$ cat src/rtl/deser_arb_pkg.sv
// Shared types and defaults for the deserializer input arbiter.
package deser_arb_pkg;

    typedef enum logic [1:0] {
        IDLE     = 2'd0,
        SHIFT    = 2'd1,
        DRAIN    = 2'd2,
        WAIT_ACK = 2'd3
    } arb_state_t;

    localparam int unsigned N_SRC_DEF         = 4;
    localparam int unsigned BITS_PER_WORD_DEF = 8;
    localparam int unsigned STALL_LIMIT_DEF   = 255;

    // Counter width that never collapses to zero bits.
    function automatic int unsigned cnt_width(input int unsigned n);
        return (n > 1) ? $clog2(n) : 1;
    endfunction

endpackage

$ cat src/rtl/rr_picker.sv
// Round-robin search: first asserted request at or after ptr, wrapping.
module rr_picker
    import deser_arb_pkg::*;
#(
    parameter int unsigned N_SRC = N_SRC_DEF,
    parameter int unsigned ID_W  = cnt_width(N_SRC)
) (
    input  logic [N_SRC-1:0] req,
    input  logic [ID_W-1:0]  ptr,
    output logic             found,
    output logic [ID_W-1:0]  index
);

    // Scan N_SRC positions starting at ptr; the first hit wins.
    always_comb begin
        int unsigned idx;
        found = 1'b0;
        index = '0;
        idx   = 0;
        for (int unsigned k = 0; k < N_SRC; k++) begin
            idx = (32'(ptr) + k) % N_SRC;
            if (!found && req[ID_W'(idx)]) begin
                found = 1'b1;
                index = ID_W'(idx);
            end
        end
    end

endmodule

$ cat src/rtl/deser_input_arbiter.sv
// Shares one bit-serial deserializer between N_SRC serial sources, one byte per grant.
module deser_input_arbiter
    import deser_arb_pkg::*;
#(
    parameter int unsigned N_SRC         = N_SRC_DEF,
    parameter int unsigned BITS_PER_WORD = BITS_PER_WORD_DEF,
    parameter int unsigned STALL_LIMIT   = STALL_LIMIT_DEF,
    parameter int unsigned ID_W          = cnt_width(N_SRC)
) (
    input  logic              clock_100KHZ,
    input  logic              reset,
    input  logic [N_SRC-1:0]  req_in,
    input  logic [N_SRC-1:0]  src_data_in,
    input  logic [N_SRC-1:0]  src_write_in,
    output logic [N_SRC-1:0]  grant_out,
    input  logic              deser_status_in,
    input  logic              deser_ready_in,
    input  logic              ack_in,
    output logic              deser_data_out,
    output logic              deser_write_out,
    output logic [ID_W-1:0]   src_id_out,
    output logic              tag_valid_out,
    output logic              busy_out,
    output logic              stall_err_out
);

    localparam int unsigned CNT_W   = cnt_width(BITS_PER_WORD);
    localparam int unsigned STALL_W = cnt_width(STALL_LIMIT + 1);

    arb_state_t         state, state_nx;
    logic [ID_W-1:0]    rr_ptr, rr_ptr_nx;
    logic [CNT_W-1:0]   bit_cnt, bit_cnt_nx;
    logic [STALL_W-1:0] stall_cnt, stall_cnt_nx;
    logic [N_SRC-1:0]   grant_nx;
    logic [ID_W-1:0]    src_id_nx;
    logic               tag_valid_nx;
    logic               stall_err_nx;
    logic               busy_nx;

    logic               pick_found;
    logic [ID_W-1:0]    pick_idx;
    logic               fwd_write;
    logic               last_bit;
    logic               grant_now;
    logic [ID_W-1:0]    owner_next;

    rr_picker #(
        .N_SRC (N_SRC),
        .ID_W  (ID_W)
    ) u_rr_picker (
        .req   (req_in),
        .ptr   (rr_ptr),
        .found (pick_found),
        .index (pick_idx)
    );

    // Owner strobe forwarding; src_id_out holds the owner while in SHIFT.
    always_comb begin
        fwd_write = 1'b0;
        if (state == SHIFT) begin
            fwd_write = src_write_in[src_id_out] & deser_status_in;
        end
    end

    assign deser_write_out = fwd_write;
    assign deser_data_out  = fwd_write & src_data_in[src_id_out];

    assign last_bit   = fwd_write && (bit_cnt == CNT_W'(BITS_PER_WORD - 1));
    assign grant_now  = deser_status_in && pick_found;
    assign owner_next = (src_id_out == ID_W'(N_SRC - 1)) ? '0 : src_id_out + ID_W'(1);

    // State register.
    always_ff @(posedge clock_100KHZ or posedge reset) begin
        if (reset) begin
            state <= IDLE;
        end else begin
            state <= state_nx;
        end
    end

    // Next-state logic.
    always_comb begin
        state_nx = state;
        case (state)
            IDLE:     if (grant_now)      state_nx = SHIFT;
            SHIFT:    if (last_bit)       state_nx = DRAIN;
            DRAIN:    if (deser_ready_in) state_nx = WAIT_ACK;
            WAIT_ACK: if (ack_in)         state_nx = IDLE;
            default:                      state_nx = IDLE;
        endcase
    end

    // Next values of counters, pointer and registered outputs.
    always_comb begin
        grant_nx     = grant_out;
        src_id_nx    = src_id_out;
        tag_valid_nx = tag_valid_out;
        stall_err_nx = stall_err_out;
        rr_ptr_nx    = rr_ptr;
        bit_cnt_nx   = bit_cnt;
        stall_cnt_nx = stall_cnt;
        busy_nx      = (state_nx != IDLE);
        case (state)
            IDLE: begin
                stall_cnt_nx = '0;
                if (grant_now) begin
                    grant_nx           = '0;
                    grant_nx[pick_idx] = 1'b1;
                    src_id_nx          = pick_idx;
                    bit_cnt_nx         = '0;
                end
            end
            SHIFT: begin
                if (fwd_write) begin
                    stall_cnt_nx = '0;
                    if (last_bit) begin
                        grant_nx   = '0;
                        bit_cnt_nx = '0;
                    end else begin
                        bit_cnt_nx = bit_cnt + CNT_W'(1);
                    end
                end else begin
                    // Saturating idle count; the flag is sticky and the grant is kept.
                    if (stall_cnt != STALL_W'(STALL_LIMIT)) begin
                        stall_cnt_nx = stall_cnt + STALL_W'(1);
                    end
                    if (stall_cnt == STALL_W'(STALL_LIMIT - 1)) begin
                        stall_err_nx = 1'b1;
                    end
                end
            end
            DRAIN: begin
                stall_cnt_nx = '0;
                if (deser_ready_in) begin
                    tag_valid_nx = 1'b1;
                end
            end
            WAIT_ACK: begin
                stall_cnt_nx = '0;
                if (ack_in) begin
                    tag_valid_nx = 1'b0;
                    rr_ptr_nx    = owner_next;
                end
            end
            default: begin
                stall_cnt_nx = '0;
            end
        endcase
    end

    // Datapath and output registers.
    always_ff @(posedge clock_100KHZ or posedge reset) begin
        if (reset) begin
            grant_out     <= '0;
            src_id_out    <= '0;
            tag_valid_out <= 1'b0;
            stall_err_out <= 1'b0;
            busy_out      <= 1'b0;
            rr_ptr        <= '0;
            bit_cnt       <= '0;
            stall_cnt     <= '0;
        end else begin
            grant_out     <= grant_nx;
            src_id_out    <= src_id_nx;
            tag_valid_out <= tag_valid_nx;
            stall_err_out <= stall_err_nx;
            busy_out      <= busy_nx;
            rr_ptr        <= rr_ptr_nx;
            bit_cnt       <= bit_cnt_nx;
            stall_cnt     <= stall_cnt_nx;
        end
    end

endmodule

$ cat config.mk
export PLATFORM = ihp-sg13g2
export DESIGN_NAME = deser_input_arbiter
export DESIGN_NICKNAME = d
export VERILOG_FILES = /design/src/rtl/deser_arb_pkg.sv /design/src/rtl/rr_picker.sv /design/src/rtl/deser_input_arbiter.sv
export SDC_FILE = /design/constraint.sdc
export NUM_CORES = 1
export LEC_CHECK = 0
export ABC_AREA = 0
export BUFFER_PORTS_ARGS = -buffer_cell sg13g2_buf_2
export CORE_MARGIN = 30
export CORE_UTILIZATION = 45
export CTS_CLUSTER_DIAMETER = 60
export DETAILED_ROUTE_END_ITERATION = 6
export GPL_TIMING_DRIVEN = 0
export MAX_ROUTING_LAYER = Metal4
export PLACE_DENSITY = 0.68
export SLEW_MARGIN = 20
export SYNTH_ARGS = -nofsm -noshare
export SYNTH_HDL_FRONTEND = slang
export SYNTH_HIERARCHICAL = 1
export SYNTH_SLANG_ARGS = --single-unit
$ cat constraint.sdc
create_clock -name clock_100KHZ -period 1.2 [get_ports clock_100KHZ]
set_input_delay 0.06 -clock clock_100KHZ [delete_from_list [all_inputs] [get_ports clock_100KHZ]]
set_output_delay 0.06 -clock clock_100KHZ [all_outputs]
set_load 0.05 [all_outputs]
Word-level counts from Yosys, hierarchy flattened:

Cells that the tools add are included.

* flip-flop bits (word level): 24
* input port bits: 17
* output and inout port bits: 11
* word-level logic and storage cells: 101

* $add $sub $neg: 6
* $lt $le $gt $ge: 7
* eq/ne operators: 13
* muxes and demuxes: 43
* bitwise gates (word level): 3
* reduce and logical (&&, ||, !) cells: 20

Operators by type and width (count)
* < comparator 2 x 3 -> 1 bit, second input constant: 6
* 2-to-1 mux 2 bit: 9
* 2-to-1 mux 8 bit: 2
* one-hot mux 8 bit (2 select lines): 1
* 2-to-1 mux 1 bit: 14
* binary-select mux 1 bit (select 2 bit): 6
* 2-to-1 mux 4 bit: 3
* inequality test 2 bit, second input constant: 5
* 2-to-1 mux 3 bit: 3
* AND reduction 3 bit: 3
* adder 8 x 1 -> 8 bit, second input constant: 1
* equality test 8 bit, second input constant: 1
* inequality test 8 bit, second input constant: 1
* one-hot mux 2 bit (4 select lines): 1
* one-hot mux 4 bit (2 select lines): 1
* equality test 2 bit, second input constant: 3
* logical AND 1 bit: 6
* one-hot mux 3 bit (2 select lines): 1
* nonzero test 2 bit: 3
* adder 2 x 1 -> 2 bit, second input constant: 2
* adder 2 bit, second input constant: 2
* AND reduction 2 bit: 2
* AND reduction 4 bit: 1
* adder 3 x 1 -> 3 bit, second input constant: 1
* 11 further kinds: 14

Depth between registers and ports, before layout:

Gate-level depths: netlist of run 1.

* depth in word-level cells: 18
* gate-level depth with buffers: 7

Cells and area by module:

The synthesis of run 1 kept the hierarchy.

By module, submodules not included
* deser_input_arbiter: instances 1, cells an instance 130, area an instance 2202.5 um2, sequential area each 1175.7 um2
* rr_picker: instances 1, cells an instance 14, area an instance 136.1 um2, sequential area each 0.0 um2

Least setup slack after synthesis of run 1:

Ideal clock, no wire load.

* path kind: flip-flop to output port
* start point: register src_id_out[0]
* end point: output deser_data_out
* arrival: 1371 ps
* path slack: -231 ps
* cell stages (with the launch flop): 7
* cells stage by stage: dfrbpq_1 buf_8 mux2_1 a22oi_1 buf_4 nor2_1 and2_1

* longest elaborated chain between the ends: 5
* elaborated cells between the ends (all ways): 7

Ends and longest elaborated chain
* start, declared: line deser_input_arbiter.sv:21 `output logic [ID_W-1:0] src_id_out,`
* start signal, assigned: line deser_input_arbiter.sv:164 `src_id_out <= src_id_nx;`
* binary-select mux 1 bit (select 2 bit): line deser_input_arbiter.sv:61 `fwd_write = src_write_in[src_id_out] & deser_status_in;`
* 2-to-1 mux 1 bit (not written as such): line deser_input_arbiter.sv:61
* bitwise AND 1 bit: line deser_input_arbiter.sv:61
* 2-to-1 mux 1 bit: line deser_input_arbiter.sv:60 `if (state == SHIFT) begin`
* via deser_write_out: line deser_input_arbiter.sv:20 `output logic deser_write_out,`
* bitwise AND 1 bit: line deser_input_arbiter.sv:66 `assign deser_data_out = fwd_write & src_data_in[src_id_out];`
* end, declared: line deser_input_arbiter.sv:19 `output logic deser_data_out,`

The timed path passes the listed nets, and every way through them passes these cells. The select of a mux whose other input is x is not followed.

Worst setup path after layout of run 1:

* start point: register src_id_out[0]
* end point: output deser_data_out

* longest elaborated chain between the ends: 5
* elaborated cells between the ends (all ways): 7

Ends and longest elaborated chain (line)
* binary-select mux 1 bit (select 2 bit): deser_input_arbiter.sv:61
* 2-to-1 mux 1 bit (not written as such): deser_input_arbiter.sv:61
* bitwise AND 1 bit: deser_input_arbiter.sv:61
* 2-to-1 mux 1 bit: deser_input_arbiter.sv:60
* bitwise AND 1 bit (*): deser_input_arbiter.sv:66

Mark *: on every way between the ends. The rest lies on a longest branch, timed or not. The select of a mux whose other input is x is not followed.

==> results of run 1 <==
## cells in the mapped netlist (5+ instances only)
cell / n
dfrbpq_1: 24
o21ai_1: 19
inv_1: 17
a21oi_1: 13
and2_1: 9
nand2_1: 9
a22oi_1: 6
nor2_1: 6
nor3_1: 6
mux2_1: 5
nand3_1: 5
## kinds of logic after synthesis
family | Yosys count
compound gates | 41
buf+inv | 19
xor+xnor | 2
simple gates | 52
mux | 6
flops | 24
## per-stage QoR
stage | cell area (um^2) | hold WS, ps | setup TNS [ps] | utilization
after detailed placement | 2627 | 283.0 | 0 | 0.5115
final | 2774 | 117.7 | 0 | 0.5401
after CTS | 2734 | 113.3 | 0 | 0.5323
after global routing | 2774 | 119.1 | -26.48 | 0.5401
after floorplan | 2346 | 212.7 | 0 | -
after global placement | 2591 | 274.4 | 0 | 0.5044
## state kept, by name, indices dropped and copies added, names as in the netlist
name,cells
bit_cnt,3
rr_ptr,2
stall_cnt,8
state,2
tag_valid_out,1
grant_out,4
src_id_out,2
busy_out,1
stall_err_out,1
## worst max-delay path, cell delays in order (launching register included)
cell and delay [ps]:
dfrbpq_2 200, buf_8 80, mux2_1 150, a22oi_1 100, buf_4 140, nor2_2 40, and2_2 90, buf_8 90
## worst max path at each step
| stage | cells past startpoint | slack (ps) | endpoint | startpoint |
|---|---|---|---|---|
| finish | 7 | 70 | deser_data_out | src_id_out[0] |
| global placement | 6 | 70 | grant_out[3] | rr_ptr[1] |
| CTS | 7 | 10 | deser_data_out | src_id_out[0] |
| global route | 6 | -20 | bit_cnt[2] | src_id_out[0] |
| detailed placement | 7 | 30 | stall_cnt[3] | src_id_out[0] |
| floorplan | 5 | 50 | deser_data_out | src_id_out[1] |
## final cells by class
| type | count | area, um^2 |
|---|---|---|
| repair buffers | 36 | 326.6 |
| inverters | 17 | 92.53 |
| fillers | 304 | 2362 |
| multi-input cells | 101 | 1045 |
| flip-flops and latches | 24 | 1178 |
| plain buffers | 2 | 38.10 |
| clock buffers | 8 | 94.35 |
## report_power, final
part	total [W]	switching (W)	internal, W
logic	0.000984	0.000572	0.000411
clock network	0.000355	0.000174	0.000182
registers	0.00155	0.000163	0.00139
total	0.00289	0.000909	0.00198
## metal layers
layer,routed length [um],global-route usage,vias to the layer above
Metal2,2947,0.1054,541
Metal5,0,-,-
Metal1,-,-,607
Metal4,76,0,0
Metal3,1752,0.05106,27
## what timing repair did
action / CTS / global route
endpoints found under the setup margin: 1 / 9
pin swaps: 0 / 3
gates resized for setup: 1 / 3
setup buffers: 1 / 3
==> metrics.cfg, run 1 <==
[setup_path]
critPathKind = reg2out
crit_arrival_ps = 1070
crit_fanout = 5
reg2reg_depth = 6
r2r-start = rr_ptr[1]
crit_path_start_kind = register
timing.rr.end = grant_out[1]
rrSetupSlack_ps = 80
cp.required_ps = 1140
cp-end-kind = output port

[global_route]
grt_pass1_wl_um = 7509
antenna_found_initial = 0
track_usage = 0.05207
first_global_vias = 1130
grt_max_degree = 9
grt_overflow = 0

[synth]
synthCells = 144
ys_seq_elements = 24
synth_mux_area_frac = 0.05509
synth_top_flop_cell = dfrbpq_1
synth_cell_types = 26
ys_warn_count = 4
syn_area_um2 = 2339
synth.avg_cell_area_um2 = 16.24
synth_compound_area_frac = 0.1690
synthXorXnorAreaFrac = 0.01241
synth_seq_area_share = 0.5028
syn-num-nets = 161
yosysTopAreaCell = dfrbpq_1
synthSimpleGateAreaFrac = 0.2048
synthTopCellsByArea = dfrbpq_1 50%, o21ai_1 7.4%, a21oi_1 5.0%
synth_comb_area_leader = simple AND/OR/NAND/NOR gates
yosys.area.top_type_share = 0.5028

[hold_path]
whs_path_depth = 3
worstHoldStart = deser_ready_in
hp-class = in2reg
min_to = tag_valid_out

[pwr]
power_leakage_nw = 159.8
powerDensity_nw_per_um2 = 1043
peakVddDrop_mv = 9.806
power_w = 0.002893

[drt]
dr.pass1.iters = 4
vias = 1175
drc_errors = 0
postRouteAntennaNets = 0
routed_wl_um = 4776
routed_via_density = 6.250
wl_per_cell_um = 25.40
dr.first_iter.drc_count = 39

[timing]
fin_skew_ps = 3.348
fmax_mhz = 883.6
setup_slack_ps = 68.32
drv_fanout = 0
tightestPinTransition_ps = 315.1
period_needed_ps = 1132
setup_viol_count_final = 0
hold_viol = 0
slew_headroom = 0.8743
min_period_over_period = 0.9431
rsz0062_at_grt = yes
final-max-slew-violation-count = 0

[floorplan]
num_tap_cells = 0
rows = 19
die_y_um = 132.1
start_util = 0.4553
io_pins = 28
dieArea_um2 = 17450
coreArea_um2 = 5137
die_w_um = 132.1

[finish]
mostFrequentLayoutCells = 27 x buf_2, 23 x dfrbpq_1, 19 x o21ai_1
antenna_cells = 0
final_cells = 188
final_common_cell = buf_2
drive_gt1_frac = 0.2234
nets = 204
area_growth_pct = 18.62

[clocking]
clk_latency_ps = 190
cts_htree_levels = 2
tritoncts = done
numCtsBuffers = 5
cts.path.max_buffers = 2
clockRootBuffer = buf_4
ctsHoldBuffers = 0
cts_sinks = 24
cts.clk_slew.worst_paths_ps = 50

[job]
cap_violations = 0

[placement]
portBuffers = 27
place.gp.congestion = 0.6313
dp_hpwl_um = 3799
pre_cts_ws_ps = 30.28
dp_cells = 176

[outcome]
outcome = finished clean

Power figures use the tool's default switching activity.
==> run 2: changes to the inputs <==
CORE_UTILIZATION = 55   (was 45)
PLACE_DENSITY = 0.81   (was 0.68)
==> metrics.cfg, run 2 (synthesized netlist as in run 1, its figures left out) <==
[outcome]
outcome = finished clean

[placement]
portBuffers = 27  ; unchanged
placed_cell_area_um2 = 2627  ; unchanged
dp_hpwl_um = 3657  ; -3.7%
place.gp.congestion = 0.6406  ; +1.5%
dp_cells = 176  ; unchanged

[drt]
routed_wl_um = 4690  ; -1.8%
routed_via_density = 6.122  ; -2.1%
dr.first_iter.drc_count = 107  ; +170%
vias = 1157  ; -1.5%
wl_metal3_um = 1889  ; +7.8%
postRouteAntennaNets = 0  ; unchanged
dr_wl_metal4_um = 65  ; -14%
wl_metal2_um = 2735  ; -7.2%
drc_errors = 0  ; unchanged
wl_per_cell_um = 24.81  ; -2.3%
dr.pass1.iters = 4  ; unchanged

[setup_path]
cp-endpoint = deser_data_out
crit_arrival_ps = 1030  ; -40 ps
r2r-start = state[1]
critPathKind = reg2out
cp.required_ps = 1140  ; about the same
cp-end-kind = output port
timing.rr.end = bit_cnt[2]
worstPathCellList = mux2_1 > a22oi_1 > buf_4 > nor2_2 > and2_2 > buf_8
reg2reg_depth = 4  ; -2
crit_start = src_id_out[0]
crit_fanout = 7  ; +2
slowest_delay_ps = 230  ; +30 ps
rrSetupSlack_ps = 120  ; +40 ps
crit_path_start_kind = register
critPathSlowestCell = dfrbpq_2

[timing]
hold_viol = 0  ; unchanged
setup_viol_count_final = 0  ; unchanged
final.setup.tns_ps = 0  ; unchanged
period_needed_ps = 1094  ; -37.32 ps
min_period_over_period = 0.9120  ; -0.03110
tightestPinTransition_ps = 324.1  ; +8.999 ps
slew_headroom = 0.8708  ; -0.003589
rsz0062_at_grt = no
final-max-slew-violation-count = 0  ; unchanged
drv_fanout = 0  ; unchanged
fmax_mhz = 913.8  ; +3.4%
fin_skew_ps = 10.33  ; +6.986 ps

[clocking]
cts_htree_levels = 2  ; unchanged
clk_latency_ps = 200  ; about the same
numCtsBuffers = 5  ; unchanged
tritoncts = done
cts.path.max_buffers = 2  ; unchanged
clockRootBuffer = buf_2
cts_sinks = 24  ; unchanged
ctsHoldBuffers = 0  ; unchanged
cts.clk_slew.worst_paths_ps = 70  ; +20 ps

[floorplan]
dieArea_um2 = 15680  ; -10%
coreArea_um2 = 4164  ; -19%
num_tap_cells = 0  ; unchanged
die_w_um = 125.2  ; -5.2%
die_y_um = 125.2  ; -5.2%
start_util = 0.5617  ; +0.1063
io_pins = 28  ; unchanged
rows = 17  ; -2

[global_route]
grt_pass1_wl_um = 7236  ; -3.6%
grt_max_degree = 9  ; unchanged
antenna_found_initial = 0  ; unchanged
first_global_vias = 1113  ; -1.5%
track_usage = 0.05741  ; +0.005343
grt_overflow = 0  ; unchanged

[finish]
reg.largest.list = stall_cnt: 8 flops, grant_out: 4 flops, bit_cnt: 3 flops
mostFrequentLayoutCells = 32 x buf_2, 22 x dfrbpq_1, 19 x o21ai_1
regMostFlops = stall_cnt
fillers = 207  ; -32%
antenna_cells = 0  ; unchanged
drive_gt1_frac = 0.2275  ; +0.004109
final_cell_area_um2 = 2743  ; -1.1%
final_common_cell = buf_2
area_growth_pct = 17.30
final_cells = 189  ; +0.53%
nets = 205  ; +0.49%
largest_reg_flops = 8  ; unchanged

[pwr]
cell_internal_pwr_w = 0.001893  ; -4.6%
power_leakage_nw = 104.4  ; -35%
switching_share = 0.3231  ; +0.009106
p_comb_frac = 0.344  ; +0.004
peakVddDrop_mv = 15.32  ; +56%
power.share.sequential = 0.556  ; +0.019
powerDensity_nw_per_um2 = 1020  ; -2.2%
power_frac_clock = 0.100  ; -0.023
p_sw_w = 0.0009038  ; -0.53%

[job]
cap_violations = 0  ; unchanged

[hold_path]
hp-class = in2reg

[run 2: changes by cell type in the layout (fill, tap and decap cells not counted)]
cell      before  now
nand2_2        1    2
buf_1         11   13
buf_8          2    1
dfrbpq_1      23   22
buf_2         27   32
dfrbpq_2       1    2
buf_4          6    1
nand2_1        9    8
[run 2: worst min-delay path by stage]
stage                     cells past startpoint      startpoint  slack (ps)       endpoint
final                                         3  deser_ready_in         100  tag_valid_out
after global routing                          3  deser_ready_in          90  tag_valid_out
after CTS                                     3  deser_ready_in          90  tag_valid_out
after detailed placement                      2   stall_err_out         270  stall_err_out
after global placement                        2   stall_err_out         270  stall_err_out
after floorplan                               3          ack_in         210       state[0]
[run 2: cell type report]
class                      instances  area (um^2)  share of cell area
buffer                             1        14.52            0.005291
clock buffer                       8        67.13             0.02447
inverter                          17        92.53             0.03373
multi-input combinational        101         1049              0.3823
sequential                        24         1179              0.4299
timing repair buffer              38        341.1              0.1243
[run 2: timing repair]
item / 4_1_cts / 5_1_grt
pin swaps: 0 / 3
endpoints found under the setup margin: 3 / 10
setup buffers: 0 / 6
gates cloned: 0 / 0
resized for setup: 2 / 4
[run 2: metrics by stage]
step	power [W]	setup slack, ps	utilization	hold WS [ps]
after floorplan	0.002233	46.98	-	212.7
after global placement	0.002447	33.40	0.6222	272.5
after detailed placement	0.002510	22.05	0.6309	274.8
after CTS	0.002785	17.47	0.6501	94.07
after global routing	0.002945	14.57	0.6588	88.89
final	0.002797	105.6	0.6588	99.56
[run 2: routing by layer]
| layer | track usage | part of all wire |
|---|---|---|
| Metal5 | - | 0 |
| Metal4 | 0 | 0.014 |
| Metal3 | 0.05896 | 0.40 |
| Metal2 | 0.1128 | 0.58 |
[run 2: critical path, delay by kind of cell (launching register included)]
family	cells	cell delay (ps)
buffers and inverters	2	220
AND/OR/NAND/NOR	2	130
flip-flops	1	230
AO/OA/AOI/OAI	1	80
multiplexers	1	170
[run 2: power by group through the flow]
stage / Clock, W / Sequential, W / Combinational [W]
3_3_place_gp: 0 / 0.00155 / 0.000897
2_1_floorplan: 0 / 0.00168 / 0.000551
6_report: 0.000279 / 0.00155 / 0.000963
3_5_place_dp: 0 / 0.00157 / 0.000943
5_1_grt: 0.000315 / 0.00158 / 0.00105
4_1_cts: 0.000285 / 0.00154 / 0.000957
==> run 3: changes to the inputs <==
CELL_PAD_IN_SITES_DETAIL_PLACEMENT = 0   (was default)
CELL_PAD_IN_SITES_GLOBAL_PLACEMENT = 1   (was default)
CORE_UTILIZATION = 43   (was 55)
GPL_TIMING_DRIVEN = 1   (was 0)
PLACE_DENSITY = 0.8   (was 0.81)
==> metrics.cfg, run 3 (synthesized netlist as in run 1, its figures left out) <==
[pwr]
switching_share = 0.3138  ; -0.009359
peakVddDrop_mv = 4.194  ; -73%
cell_internal_pwr_w = 0.001957  ; +3.4%
power_frac_clock = 0.125  ; +0.025
power_leakage_nw = 169.0  ; +62%
p_sw_w = 0.0008952  ; -0.96%
power.share.sequential = 0.548  ; -0.008
powerDensity_nw_per_um2 = 1040  ; +2.0%
p_comb_frac = 0.327  ; -0.017

[job]
cap_violations = 0  ; unchanged

[global_route]
track_usage = 0.05020  ; -0.007212
grt_pass1_wl_um = 7106  ; -1.8%
grt_max_degree = 9  ; unchanged
antenna_found_initial = 0  ; unchanged
first_global_vias = 1170  ; +5.1%
grt_overflow = 0  ; unchanged

[finish]
final_common_cell = buf_2
drive_gt1_frac = 0.2353  ; +0.007781
regMostFlops = stall_cnt
mostFrequentLayoutCells = 29 x buf_2, 22 x dfrbpq_1, 19 x o21ai_1
antenna_cells = 0  ; unchanged
nets = 203  ; -0.98%
reg.largest.list = stall_cnt: 8 flops, grant_out: 4 flops, bit_cnt: 3 flops
area_growth_pct = 17.30  ; unchanged
largest_reg_flops = 8  ; unchanged

[clocking]
cts_sinks = 24  ; unchanged
tritoncts = done
ctsHoldBuffers = 0  ; unchanged
cts.path.max_buffers = 2  ; unchanged
clk_latency_ps = 200  ; about the same
cts.clk_slew.worst_paths_ps = 40  ; -30 ps
numCtsBuffers = 5  ; unchanged
clockRootBuffer = buf_4
cts_htree_levels = 2  ; unchanged

[setup_path]
reg2reg_depth = 6  ; +2
r2r-start = src_id_out[1]
crit_path_start_kind = register
critPathKind = reg2out
rrSetupSlack_ps = 90  ; -30 ps
cp-endpoint = deser_data_out
crit_start = src_id_out[0]
crit_fanout = 5  ; -2
crit_arrival_ps = 1050  ; +20 ps
cp-end-kind = output port
cp.required_ps = 1140  ; about the same
timing.rr.end = bit_cnt[1]

[timing]
rsz0062_at_grt = no
final-max-slew-violation-count = 0  ; unchanged
period_needed_ps = 1112  ; +18.01 ps
hold-worst-slack_ps = 86.93  ; -12.63 ps
fmax_mhz = 899.0  ; -1.6%
drv_fanout = 0  ; unchanged
setup_viol_count_final = 0  ; unchanged
slew_headroom = 0.9101  ; +0.03934
hold_viol = 0  ; unchanged
fin_skew_ps = 5.167  ; -5.166 ps
tightestPinTransition_ps = 225.4  ; -98.65 ps
final.setup.tns_ps = 0  ; unchanged
min_period_over_period = 0.9270  ; +0.01501

[hold_path]
hp-class = in2reg

[drt]
drc_errors = 0  ; unchanged
routed_wl_um = 4657  ; -0.70%
dr.first_iter.drc_count = 69  ; -36%
vias = 1121  ; -3.1%
postRouteAntennaNets = 0  ; unchanged
wl_per_cell_um = 24.90  ; +0.36%
dr.pass1.iters = 4  ; unchanged
wl_metal2_um = 2701  ; -1.2%
wl_metal3_um = 1898  ; +0.48%
routed_via_density = 5.995  ; -2.1%
dr_wl_metal4_um = 57  ; -12%

[placement]
place.gp.congestion = 0.6135  ; -4.2%
dp_hpwl_um = 3653  ; -0.11%
portBuffers = 27  ; unchanged

[floorplan]
num_tap_cells = 0  ; unchanged
dieArea_um2 = 17890  ; +14%
die_w_um = 133.8  ; +6.8%
start_util = 0.4434  ; -0.1182
coreArea_um2 = 5274  ; +27%
die_y_um = 133.8  ; +6.8%
io_pins = 28  ; unchanged
rows = 19  ; +2

[outcome]
outcome = finished clean

-- run 3: changes by cell type in the layout (fill, tap and decap cells not counted) --
cell | before | now
buf_4 | 1 | 6
buf_1 | 13 | 10
buf_8 | 1 | 0
buf_2 | 32 | 29
-- run 3: critical path, stage by stage, from the launching register on --
cell and delay (ps):
dfrbpq_2 230, mux2_1 180, a22oi_1 140, nor2_2 80, and2_2 90, buf_2 140
-- run 3: metrics by stage --
stage / instance area [um^2] / util / cells / setup WS, ps / power, W
after floorplan: 2346 / - / 144 / 46.98 / 0.002233
after global placement: 2620 / 0.4967 / 178 / 74.31 / 0.002456
after detailed placement: 2620 / 0.4967 / 178 / 15.01 / 0.002486
after CTS: 2731 / 0.5177 / 187 / 54.84 / 0.002858
after global routing: 2743 / 0.5201 / 187 / 15.50 / 0.003000
final: 2743 / 0.5201 / 187 / 87.63 / 0.002853
-- run 3: final cells by class --
type                    count  area, um^2
inverters                  17       92.53
multi-input cells         101        1049
clock buffers               8       94.35
fillers                   314        2531
repair buffers             37       328.4
flip-flops and latches     24        1179
-- run 3: timing repair --
item                       4_1_cts  5_1_grt
cloned                           0        0
setup buffers                    1        0
hold endpoints to repair         0        0
pin swaps                        1        2
resized for setup                1        4
setup endpoints to repair        4        6
-- run 3: how the worst min path moves through the flow --
stage | from | to | cells after the start
after floorplan | ack_in | state[0] | 3
after global placement | stall_err_out | stall_err_out | 2
after detailed placement | stall_err_out | stall_err_out | 2
after CTS | deser_ready_in | tag_valid_out | 3
after global routing | deser_ready_in | tag_valid_out | 3
final | deser_ready_in | tag_valid_out | 3
-- run 3: power groups by stage --
stage,clock network [W],logic [W],registers (W)
after global routing,0.000393,0.00102,0.00159
after CTS,0.000367,0.000931,0.00156
after detailed placement,0,0.000906,0.00158
final,0.000357,0.000934,0.00156
after global placement,0,0.000893,0.00156
after floorplan,0,0.000551,0.00168
-- run 3: metal layers --
layer	track usage	share of wire	vias up
Metal5	-	0	-
Metal1	-	-	603
Metal3	0.05375	0.41	16
Metal4	0.0002569	0.012	0
Metal2	0.09556	0.58	502
